File: config.mk
export PLATFORM = asap7
export DESIGN_NAME = fifo_uart_tx
export DESIGN_NICKNAME = d
export VERILOG_FILES = /design/src/rtl/fifo_uart_tx.sv
export SDC_FILE = /design/constraint.sdc
export NUM_CORES = 1
export LEC_CHECK = 0
export BUFFER_PORTS_ARGS = -buffer_cell BUFx2_ASAP7_75t_R
export CORE_ASPECT_RATIO = 0.5
export CORE_UTILIZATION = 30
export CORNER = BC
export CTS_CLUSTER_DIAMETER = 40
export DETAILED_ROUTE_END_ITERATION = 6
export GPL_TIMING_DRIVEN = 0
export PLACE_DENSITY = 0.62
export SKIP_LAST_GASP = 1
export SLEW_MARGIN = 20
export SYNTH_ARGS = -nofsm -noshare
export SYNTH_HDL_FRONTEND = slang
export SYNTH_SLANG_ARGS = --single-unit
File: constraint.sdc
# times in ps, capacitances in fF
create_clock -name R_CLK -period 170 [get_ports R_CLK]
set_input_delay 34 -clock R_CLK [delete_from_list [all_inputs] [get_ports R_CLK]]
set_output_delay 34 -clock R_CLK [all_outputs]
set_load 5 [all_outputs]
File: src/rtl/fifo_uart_tx.sv
// rtl/fifo_uart_tx.sv - UART transmitter draining the read side of the TX async FIFO
module fifo_uart_tx #(
    parameter int DATA_WIDTH = 8
) (
    input  logic                  R_CLK,
    input  logic                  R_RST,
    input  logic                  rempty,
    input  logic [DATA_WIDTH-1:0] rdata,
    input  logic                  PAR_EN,
    input  logic                  PAR_TYP,
    output logic                  rinc,
    output logic                  TX_OUT,
    output logic                  busy
);

    localparam int CW = (DATA_WIDTH > 1) ? $clog2(DATA_WIDTH) : 1;
    localparam logic [CW-1:0] LAST_BIT = CW'(DATA_WIDTH - 1);

    typedef enum logic [2:0] {
        IDLE   = 3'd0,
        START  = 3'd1,
        DATA   = 3'd2,
        PARITY = 3'd3,
        STOP   = 3'd4
    } state_t;

    state_t                r_state;
    state_t                w_state_nxt;
    logic [DATA_WIDTH-1:0] r_shift;
    logic [DATA_WIDTH-1:0] w_shift_nxt;
    logic [CW-1:0]         r_cnt;
    logic [CW-1:0]         w_cnt_nxt;
    logic                  r_par_en;
    logic                  w_par_en_nxt;
    logic                  r_par_bit;
    logic                  w_par_bit_nxt;
    logic                  r_tx;
    logic                  w_tx_nxt;
    logic                  r_busy;
    logic                  w_busy_nxt;
    logic                  r_rinc;
    logic                  w_rinc_nxt;
    logic                  w_pop;

    // A word may only be popped between frames (IDLE) or in the stop bit, so a
    // stale rempty right after a pop is never sampled while a frame is in flight.
    assign w_pop = ((r_state == IDLE) || (r_state == STOP)) && !rempty;

    // State, datapath and registered line outputs.
    always_ff @(posedge R_CLK or negedge R_RST) begin
        if (!R_RST) begin
            r_state   <= IDLE;
            r_shift   <= '0;
            r_cnt     <= '0;
            r_par_en  <= 1'b0;
            r_par_bit <= 1'b0;
            r_tx      <= 1'b1;
            r_busy    <= 1'b0;
            r_rinc    <= 1'b0;
        end else begin
            r_state   <= w_state_nxt;
            r_shift   <= w_shift_nxt;
            r_cnt     <= w_cnt_nxt;
            r_par_en  <= w_par_en_nxt;
            r_par_bit <= w_par_bit_nxt;
            r_tx      <= w_tx_nxt;
            r_busy    <= w_busy_nxt;
            r_rinc    <= w_rinc_nxt;
        end
    end

    // Next-state logic; TX value computed here is the bit shown during the next state.
    always_comb begin
        w_state_nxt   = r_state;
        w_shift_nxt   = r_shift;
        w_cnt_nxt     = r_cnt;
        w_par_en_nxt  = r_par_en;
        w_par_bit_nxt = r_par_bit;
        w_tx_nxt      = 1'b1;
        w_busy_nxt    = 1'b1;
        w_rinc_nxt    = 1'b0;

        case (r_state)
            IDLE: begin
                w_busy_nxt = 1'b0;
            end
            START: begin
                w_state_nxt = DATA;
                w_cnt_nxt   = '0;
                w_tx_nxt    = r_shift[0];
            end
            DATA: begin
                if (r_cnt == LAST_BIT) begin
                    if (r_par_en) begin
                        w_state_nxt = PARITY;
                        w_tx_nxt    = r_par_bit;
                    end else begin
                        w_state_nxt = STOP;
                    end
                end else begin
                    // Shift right so the next bit to send always sits in bit 1.
                    w_cnt_nxt   = r_cnt + CW'(1);
                    w_shift_nxt = r_shift >> 1;
                    w_tx_nxt    = r_shift[1];
                end
            end
            PARITY: begin
                w_state_nxt = STOP;
            end
            STOP: begin
                w_state_nxt = IDLE;
                w_busy_nxt  = 1'b0;
            end
            default: begin
                w_state_nxt = IDLE;
                w_busy_nxt  = 1'b0;
            end
        endcase

        // Pop overrides IDLE/STOP handling so frames run back-to-back with no gap.
        if (w_pop) begin
            w_state_nxt   = START;
            w_shift_nxt   = rdata;
            w_par_en_nxt  = PAR_EN;
            w_par_bit_nxt = (^rdata) ^ PAR_TYP;
            w_rinc_nxt    = 1'b1;
            w_busy_nxt    = 1'b1;
            w_tx_nxt      = 1'b0;
        end
    end

    assign TX_OUT = r_tx;
    assign busy   = r_busy;
    assign rinc   = r_rinc;

endmodule
# == Word level (Yosys, flattened, before mapping) ==
# Cells that the tools add are included.
# Widths: inputs -> output; s select.
# op_classes
add_sub_neg,1
n_eq_ne,9
mux,16
bitwise_logic,1
reduce_logical,11
# ops
op,n
$mux 8,3
$mux 3,4
$pmux 3 s4,1
$reduce_xor 8->1,1
$eq 3x2->1 const B,2
$eq 3x3->1 const B,2
$mux 1,6
$ne 2x2->1 const B,3
$pmux 3 s2,1
$reduce_and 2->1,3
$reduce_bool 2->1,2
$add 3x1->3 const B,1
$eq 3x1->1 const B,1
$logic_not 3->1,1
$ne 3x3->1 const B,1
$reduce_or 3->1,1
$pmux 1 s2,1
$logic_and 1x1->1,1
$logic_not 1->1,1
$logic_or 1x1->1,1
$xor 1x1->1,1
# word_totals
register_bits,19
out_inout_bits,3
wordCells,46

# == Logic depth before layout (Yosys ltp) ==
# Gate-level depths: netlist of run 1.
# depth
ltp_word,5
mapped_depth,7
ltp_nobuf,5

# == Least setup slack after synthesis of run 1 ==
# No wires, ideal clock.
# synth_path
kind,register to register
startpoint,register r_cnt[0]
endpoint,register r_shift[1]
setup_ps,14.6
arrival_ps,151.8
required_time_ps,155.4
path_slack_ps,3.5
path_stages_with_launch,7
path_buffers,1
cell_sequence,DFFASRHQNx1 > OR3x2 > AND4x1 > BUFx6f > AO21x1 > AOI21x1 > AO21x2
# synth_between
elab_chain_len,3
# synth_rtl
item,line,rtl
from (decl),31,logic [CW-1:0] r_cnt;
from (signal assigned),63,r_cnt <= w_cnt_nxt;
$eq 3x3->1,93,if (r_cnt == LAST_BIT) begin
$ne 2x2->1 (no source line),n/a,
$reduce_and 2->1 (no source line),n/a,
to (signal assigned),62,r_shift <= w_shift_nxt;
to (decl),29,logic [DATA_WIDTH-1:0] r_shift;
# No other way between the ends.
# A chain may end at the register's enable or synchronous reset.

# == Final worst setup path of run 1 ==
# layout_path
startpoint,register r_state[0]
endpoint,register r_shift[5]
# layout_between
elab_chain_len,5
# layout_rtl
item,line,rtl
from (decl),27,state_t r_state;
from (signal assigned),61,r_state <= w_state_nxt;
$eq 3x3->1 / $logic_not 3->1 (equally long branches),47,assign w_pop = ((r_state == IDLE) || (r_state == STOP)) && !rempty;
$logic_or 1x1->1,47,
$logic_and 1x1->1,47,
$ne 2x2->1 (no source line) / $reduce_bool 2->1 (equally long branches),n/a,
$reduce_and 2->1 (no source line),n/a,
# Several ways; a longest one is shown, not always the timed one.

==> results of run 1 <==
## layer usage
| metal | part of all wire | track usage | up-vias | routed length (µm) |
|---|---|---|---|---|
| M1 | - | - | 397 | - |
| M6 | 0 | 0 | 0 | 0 |
| M5 | 0.040 | 0.0136 | 0 | 10 |
| M4 | 0.10 | 0.0180 | 11 | 25 |
| M2 | 0.37 | 0.0807 | 556 | 92 |
| M3 | 0.48 | 0.0806 | 44 | 118 |
| M7 | 0 | 0 | - | 0 |
## critical path, stage by stage (launching register included)
cell and delay (ps):
DFFASRHQNx1 42, BUFx3 20, NAND2x1 18, OR3x1 27, BUFx6f 17, AOI21x1 11, AO21x2 13
## state kept, by name, indices dropped and copies added, names as in the netlist
register   cells
TX_OUT         1
busy           1
r_cnt          3
r_par_bit      1
r_par_en       1
r_shift        8
r_state        3
rinc           1
## cells in the final DEF (no fill, tap or decap)
master        n
DFFASRHQNx1  19
TIEHIx1      19
BUFx2        19
AO21x1       13
INVx1         9
AOI21x1       7
AO21x2        7
BUFx3         5
AND3x1        4
XNOR2x2       4
BUFx6f        3
NAND2x1       3
OAI21x1       3
BUFx4f        2
OAI22x1       2
AND2x2        2
NOR2x1        2
OA21x2        2
XOR2x2        2
XNOR2x1       2
OR4x1         2
NAND2x2       1
NOR2x2        1
OR3x2         1
INVx2         1
AND4x1        1
AND5x1        1
OR3x1         1
AND4x2        1
AO22x1        1
OR2x2         1
## kinds of logic after synthesis
| logic type | share of synthesized area |
|---|---|
| compound gates | 0.236 |
| simple gates | 0.134 |
| flops | 0.466 |
| buf+inv | 0.0764 |
| xor+xnor | 0.0849 |
| other cells | 0.00283 |
## synthesized netlist by cell type (2+ instances only)
master and instances:
AND3x1 4, INVx1 9, AOI21x1 7, AND2x2 2
XOR2x2 2, DFFASRHQNx1 19, OA21x2 2, OAI22x1 2
NAND2x1 3, XNOR2x1 2, BUFx3 2, AO21x2 7
OR4x1 2, BUFx6f 3, NOR2x1 2, XNOR2x2 4
AO21x1 13, OAI21x1 3
## per-stage QoR
step                hold slack [ps]  area (µm²)  setup WS (ps)  total power [mW]  cells
global placement               43.5        18.4          -4.63             0.907    169
detailed placement             43.6        18.4          -5.38             0.913    169
CTS                            5.31        18.9           3.29              1.01    176
floorplan                      8.21        16.2           3.54             0.845    118
global route                   3.07        19.1           1.70              1.05    177
finish                         4.67        19.1           5.89              1.01    177
## power breakdown
part           leakage [nW]  switching (mW)  internal, mW  total (mW)
sequential             2.20          0.0579         0.290       0.348
clock                 0.174          0.0506        0.0315      0.0822
combinational          6.78           0.282         0.300       0.582
total                  9.15           0.391         0.621        1.01
## final timing paths
check	cells past startpoint	start	slack (ps)	to
worst max-delay path	6	r_state[0]$_DFFE_PN0P_	6	r_shift[5]$_DFFE_PN0P_
worst min-delay path	1	R_RST	5	r_state[1]$_DFFE_PN0P_
worst max register to register	6	r_state[0]$_DFFE_PN0P_	6	r_shift[5]$_DFFE_PN0P_
worst min register to register	2	r_par_en$_DFFE_PN0P_	47	r_state[0]$_DFFE_PN0P_
max in group asynchronous	1	R_RST	132	TX_OUT$_DFF_PN1_
min in group R_CLK	2	rdata[0]	14	r_shift[0]$_DFFE_PN0P_
## what timing repair did
| action | in CTS | in global routing |
|---|---|---|
| setup buffers | 3 | 1 |
| gates resized for setup | 0 | 1 |
| endpoints found under the setup margin | 8 | 3 |
| pin swaps | 1 | 0 |
## final cells by class
class | instances | area share
multi-input combinational | 64 | 0.369
tap | 36 | 0.0551
tie | 19 | 0.0436
sequential | 19 | 0.378
inverter | 10 | 0.0237
timing repair buffer | 19 | 0.0757
buffer | 6 | 0.0398
clock buffer | 4 | 0.0153
==> results_dict.tcl, run 1 <==
set metrics [dict create \
    status "finished, final reports clean" \
    ys_warn_count 1 \
    fin_crit_ps 164 \
    hold_viol 0 \
    worstPathRequired_ps 191 \
    worstPathMaxFanout 10 \
    syn_area_um2 15.5 \
    num_rows 18 \
    hold_path_class "in -> async" \
    endpoint_kind "flop" \
    drc 0 \
    tightest_slew_ps 62.8 \
    post-route-period-util 0.965 \
    drt_first_iter_violations 21 \
    synthArstFlopShare 1.00 \
    first_global_vias 1034 \
    maxCapViolations 0 \
    relSlewSlack 0.804 \
    drive_gt1_frac 0.369 \
    grt_use_total 0.0394 \
    synth_seq_cells 19 \
    p_leak_nw 9.15 \
    area_delta_synth_final_pct 23.3 \
    fill_cells 258 \
    port-buffer-count 15 \
    seqCellArea_um2 7.20 \
    gp_congestion 0.492 \
    numCtsBuffers 3 \
    cts_tree "built" \
    dp.final_hpwl_um 181 \
    finClkSkew_ps 3.44 \
    finalMaxSlewViolations 0 \
    clock_path_buffers 2 \
    pin_count 16 \
    setup_viol_count_final 0 \
    core-area_um2 49.1 \
    synth_top_cell_area_share 0.466 \
    cts_sinks 19 \
    cts_root_buf "BUFx2" \
    drt_first_pass_iters 2 \
    die_y_um 7.08 \
    yosys-top-cells-area "DFFASRHQNx1 (47%), AO21x1 (7.4%), AOI21x1 (5.3%)" \
    wl_per_cell_um 1.40 \
    clk_latency_ps 34 \
    power_density_mw_per_mm2 53100 \
    htree_levels 1 \
    via_per_inst 5.69 \
    vias 1008 \
    tns_ps 0 \
    nets 155 \
    cts_hold_buf 0 \
    synthCells 100 \
    diodes 0 \
    ys.flop_type "DFFASRHQNx1" \
    grt_overflow 0 \
    multi_input_area_um2 7.03 \
    dieArea_um2 86.0 \
    die_x_um 12.2 \
    synth.distinct_cells 30 \
    clkTransAtPathRegs_ps 24 \
    synth_top_area_cell "DFFASRHQNx1" \
    final_util 0.388 \
    grt_first_pass_wirelength_um 436 \
    crit_arrival_ps 185 \
    initial_utilization 0.315 \
    fmax_mhz 6090 \
    ant_nets 0 \
    ys_seq_area_frac 0.466 \
    avgSynthCellArea_um2 0.155 \
    rsz0062_at_grt "false" \
    start_kind "flop" \
    grt_max_degree 20 \
    crit_type "reg -> reg" \
    ir_drop_uv 11000 \
    wl_um 247 \
]
(Power assumes the default switching activity.)
==> run 2, diff against run 1 <==
Settings changed: CELL_PAD_IN_SITES_DETAIL_PLACEMENT set to 0, CELL_PAD_IN_SITES_GLOBAL_PLACEMENT set to 1, PLACE_DENSITY 0.62 to 0.7.
Clock period 170 ps to 150 ps, I/O delays scaled along.
==> run 2 against run 1 <==
- the run now ends with setup timing unresolved
- hold slack got worse by 4.1 ps
- non-clock buffer count increased by 5
- sequential power grew 13%
- core utilization is 1.5 points higher
- register-to-register slack worse by 20 ps
- die area did not move
- setup slack got worse by 20 ps
- sequential share of layout area down 1.4 points
- final area rose by 3.7%
- critical endpoint is now r_shift[6]$_DFFE_PN0P_
==> results_dict.tcl, run 2 (same netlist as run 1, synthesis figures left out) <==
set metrics [dict create \
    num_rows 18 \
    port-buffer-count 15 \
    cts_root_buf "BUFx2" \
    m2Wirelength_um 99 \
    pin_count 16 \
    start_kind "flop" \
    dr_wl_m4_um 17 \
    drc 0 \
    htree_levels 1 \
    numCtsBuffers 3 \
    placed_cell_area_um2 18.4 \
    fin_ws_ps -14.5 \
    dp.final_hpwl_um 179 \
    grt_overflow 0 \
    core-area_um2 49.1 \
    setup_viol_count_final 11 \
    worstPathMaxFanout 9 \
    hold_path_class "in -> async" \
    grt_max_degree 20 \
    worstPathRequired_ps 172 \
    post-route-period-util 1.10 \
    fin_crit_ps 165 \
    area_delta_synth_final_pct 27.9 \
    drt_first_iter_violations 37 \
    maxCapViolations 0 \
    wl_per_cell_um 1.35 \
    cts_hold_buf 0 \
    via_per_inst 5.54 \
    clock_path_buffers 2 \
    reg_top3 "r_shift (8), r_cnt (3), r_state (3)" \
    largest_register_ff_count 8 \
    fill_cells 257 \
    status "finished, violations left" \
    clk_latency_ps 34 \
    cts_sinks 19 \
    initial_utilization 0.315 \
    die_y_um 7.08 \
    ant_nets 0 \
    grt_first_pass_wirelength_um 433 \
    tns_ps -121 \
    power_density_mw_per_mm2 62200 \
    tightest_slew_ps 67.5 \
    crit_type "reg -> reg" \
    stdcell_area_um2 19.8 \
    first_global_vias 1004 \
    layout_common_cells "DFFASRHQNx1 (19), TIEHIx1 (19), BUFx2 (18), AO21x1 (13)" \
    cts_tree "built" \
    hold_viol 0 \
    finalMaxSlewViolations 0 \
    grt_use_total 0.0394 \
    fmax_mhz 6080 \
    dieArea_um2 86.0 \
    ir_drop_uv 12600 \
    m3WireLength_um 116 \
    rsz0062_at_grt "true" \
    clkTransAtPathRegs_ps 25 \
    crit_arrival_ps 187 \
    wl_um 245 \
    regMostFlops "r_shift" \
    final_util 0.403 \
    nets 160 \
    die_x_um 12.2 \
    finClkSkew_ps 2.33 \
    drive_gt1_frac 0.390 \
    diodes 0 \
    endpoint_kind "flop" \
    vias 1008 \
    drt_first_pass_iters 2 \
    relSlewSlack 0.789 \
    p_leak_nw 9.96 \
    gp_congestion 0.492 \
    violations "setup timing" \
]
## run 2: changes by cell type in the layout (fill, tap and decap cells not counted), sizes merged
| cell | delta |
|---|---|
| BUF | +5 |
## run 2: final timing paths
| check | from | end | slack [ps] | depth (start not counted) |
|---|---|---|---|---|
| setup / recovery | r_cnt[2]$_DFFE_PN0P_ | r_shift[6]$_DFFE_PN0P_ | -15 | 6 |
| min in group R_CLK | rdata[7] | r_shift[7]$_DFFE_PN0P_ | 9 | 2 |
| hold reg to reg | r_par_en$_DFFE_PN0P_ | r_state[0]$_DFFE_PN0P_ | 44 | 2 |
| hold / removal | R_RST | rinc$_DFF_PN0_ | 0.5 | 1 |
| setup reg to reg | r_cnt[2]$_DFFE_PN0P_ | r_shift[6]$_DFFE_PN0P_ | -15 | 6 |
| max in group asynchronous | R_RST | TX_OUT$_DFF_PN1_ | 114 | 1 |
## run 2: power breakdown
| group | internal, mW | switching, mW | total (mW) |
|---|---|---|---|
| combinational | 0.378 | 0.325 | 0.703 |
| sequential | 0.328 | 0.0658 | 0.394 |
| clock | 0.0721 | 0.0608 | 0.133 |
| total | 0.779 | 0.451 | 1.23 |
## run 2: cell type report
cell class,instances,area [µm²],area share
tap,36,1.05,0.0531
sequential,19,7.20,0.364
inverter,10,0.452,0.0229
multi-input combinational,64,7.03,0.355
timing repair buffer,24,1.88,0.0951
buffer,6,0.875,0.0442
clock buffer,4,0.452,0.0229
tie,19,0.831,0.0420
## run 2: critical path, stage by stage (launching register included)
cell and delay [ps]:
DFFASRHQNx1 50, OR3x2 30, AND4x1 16, BUFx6f 15
AO21x1 18, AOI21x1 9, AO21x2 13
## run 2: metrics by stage
stage,total power [mW],worst slack [ps],cells,hold slack [ps]
4_1_cts,1.18,-18.7,175,1.54
5_1_grt,1.28,-19.0,182,0.164
6_report,1.23,-14.5,182,0.524
3_3_place_gp,1.03,-24.3,169,39.9
2_1_floorplan,0.958,-16.5,118,4.21
3_5_place_dp,1.03,-24.1,169,40.1
## run 2: per-layer routing
layer	track usage	part of all wire
M2	0.0814	0.40
M3	0.0787	0.47
M4	0.0198	0.069
M5	0.0136	0.049
M6	0	0
M7	0	0
## run 2: repair_timing
action	4_1_cts	5_1_grt
cloned	0	0
setup buffers	2	7
setup endpoints to repair	14	14
resized for setup	2	2
pin swaps	0	1
==> run 3, diff against run 2 <==
Settings changed: CORE_UTILIZATION 30 to 42, PLACE_DENSITY 0.7 to 0.88, RECOVER_POWER set to 50.
==> run 3 against run 2 <==
- the run still ends with setup timing unresolved
- hold slack lost 0.050 ps
- critical path depth up 1
- fmax grew 1.9%
- global-route usage up 1.1 points
- final area down 1.9%
- via count grew 3.9%
- die area is 23% lower
- sequential cell count unchanged
- sequential share of layout area is 0.71 points higher
- combinational power barely moved
- critical path type unchanged
- critical endpoint is now r_shift[1]$_DFFE_PN0P_
==> results_dict.tcl, run 3 (same netlist as run 1, synthesis figures left out) <==
set metrics [dict create \
    status "finished, violations left" \
    violations "setup timing" \
    cp_slowest_cell "DFFASRHQNx1" \
    first_global_vias 1030 \
    cts_root_buf "BUFx2" \
    p_leak_nw 9.83 \
    grt_max_degree 20 \
    final_util 0.561 \
    clkTransAtPathRegs_ps 24 \
    m3WireLength_um 126 \
    largest_register_ff_count 8 \
    fmax_mhz 6200 \
    cts_hold_buf 0 \
    vias 1047 \
    gp_congestion 0.478 \
    port-buffer-count 15 \
    ant_nets 0 \
    via_per_inst 6.02 \
    fin_cells 174 \
    power_frac_comb 0.589 \
    rsz0062_at_grt "true" \
    dr_wl_m4_um 16 \
    grt_use_total 0.0507 \
    finClkSkew_ps 3.45 \
    regMostFlops "r_shift" \
    numCtsBuffers 3 \
    max_stage_delay_ps 45 \
    maxCapViolations 0 \
    drt_first_pass_iters 2 \
    wl_um 246 \
    finalMaxSlewViolations 0 \
    layout_common_cells "DFFASRHQNx1 (19), TIEHIx1 (19), BUFx2 (19), AO21x1 (13), INVx1 (8)" \
    ir_drop_uv 11800 \
    grt_overflow 0 \
    diodes 0 \
    tightest_slew_ps 64.5 \
    fin_ws_ps -11.4 \
    cpMostUsedCell "BUFx6f" \
    hold_viol 0 \
    netSwitchingPower_mw 0.457 \
    drive_gt1_frac 0.396 \
    wl_per_cell_um 1.41 \
    htree_levels 1 \
    core-area_um2 34.6 \
    rr_worst_depth 7 \
    post-route-period-util 1.08 \
    worstReg2RegStart "r_state[1]$_DFFE_PN0P_" \
    place_inst 163 \
    dieArea_um2 66.5 \
    reg2reg_slack_ps -11 \
    die_y_um 6.29 \
    endpoint_kind "flop" \
    setup_viol_count_final 9 \
    dp_slack_ps -24.3 \
    m2Wirelength_um 91 \
    num_rows 15 \
    cp_cell_sequence "BUFx6f > INVx2 > AND4x1 > BUFx6f > AO21x1 > AOI21x1 > AO21x2" \
    drt_first_iter_violations 16 \
    reg2reg_to "r_shift[1]$_DFFE_PN0P_" \
    worstPathMaxFanout 9 \
    start_kind "flop" \
    pin_count 16 \
    power_density_mw_per_mm2 61500 \
    area_delta_synth_final_pct 25.5 \
    clock_power_share 0.079 \
    clk_latency_ps 34 \
    tns_ps -82.6 \
    switching_share 0.383 \
    crit_arrival_ps 192 \
    worstPathRequired_ps 180 \
    grt_first_pass_wirelength_um 437 \
    cts_sinks 19 \
    p_seq_frac 0.332 \
    relSlewSlack 0.799 \
    dp.final_hpwl_um 181 \
    hold_path_class "in -> async" \
    reg_top3 "r_shift (8), r_cnt (3), r_state (3)" \
    crit_type "reg -> reg" \
    initial_utilization 0.447 \
    nets 158 \
    cts_tree "built" \
    fin_crit_ps 161 \
    drc 0 \
    cellInternalPower_mw 0.735 \
    die_x_um 10.6 \
    clock_path_buffers 2 \
]
-- run 3: cell types whose count changed in the layout (fill, tap and decap cells not counted), sizes merged --
cell	before	now
BUF	34	32
-- run 3: worst max-delay path, delay by kind of cell, from the launching register on --
family                 cells  cell delay (ps)
flip-flops                 1               45
AO/OA/AOI/OAI              3               42
buffers and inverters      3               42
AND/OR/NAND/NOR            1               25
-- run 3: layout make-up --
| cell class | count | area [µm²] |
|---|---|---|
| timing repair buffer | 22 | 1.71 |
| buffer | 6 | 0.875 |
| clock buffer | 4 | 0.292 |
| tap | 30 | 0.875 |
| inverter | 10 | 0.467 |
| tie | 19 | 0.831 |
| sequential | 19 | 7.20 |
| multi-input combinational | 64 | 7.14 |
| fill | 192 | 15.2 |
-- run 3: repair_timing --
item	CTS	global route
setup endpoints to repair	14	11
gates cloned	0	0
setup buffers	7	0
resized for setup	4	3
pin swaps	2	0
-- run 3: stage by stage --
stage | cell area, µm² | power, mW | hold WS (ps)
floorplan | 16.2 | 0.958 | 4.21
global placement | 18.2 | 1.02 | 39.2
detailed placement | 18.2 | 1.03 | 39.8
CTS | 19.3 | 1.19 | 1.26
global route | 19.4 | 1.23 | 0.959
finish | 19.4 | 1.19 | 0.474
-- run 3: per-layer routing --
metal | global-route usage | share of wire
M7 | 0 | 0
M6 | 0 | 0
M5 | 0.0185 | 0.041
M4 | 0.0207 | 0.065
M3 | 0.106 | 0.51
M2 | 0.102 | 0.37
-- run 3: how the worst max path moves through the flow --
stage | startpoint | endpoint | slack [ps]
2_1_floorplan | r_cnt[0]$_DFFE_PN0P_ | r_shift[1]$_DFFE_PN0P_ | -16
3_3_place_gp | r_cnt[0]$_DFFE_PN0P_ | r_shift[6]$_DFFE_PN0P_ | -24
3_5_place_dp | r_cnt[0]$_DFFE_PN0P_ | r_shift[2]$_DFFE_PN0P_ | -24
4_1_cts | r_cnt[2]$_DFFE_PN0P_ | r_state[2]$_DFFE_PN0P_ | -10
5_1_grt | r_state[1]$_DFFE_PN0P_ | r_shift[3]$_DFFE_PN0P_ | -14
6_report | r_state[1]$_DFFE_PN0P_ | r_shift[1]$_DFFE_PN0P_ | -11
-- run 3: power by group through the flow --
stage	clock [mW]	combinational (mW)	sequential [mW]
after CTS	0.0958	0.694	0.396
after detailed placement	0	0.613	0.418
after global routing	0.100	0.732	0.401
after floorplan	0	0.550	0.408
final	0.0946	0.702	0.395
after global placement	0	0.608	0.416
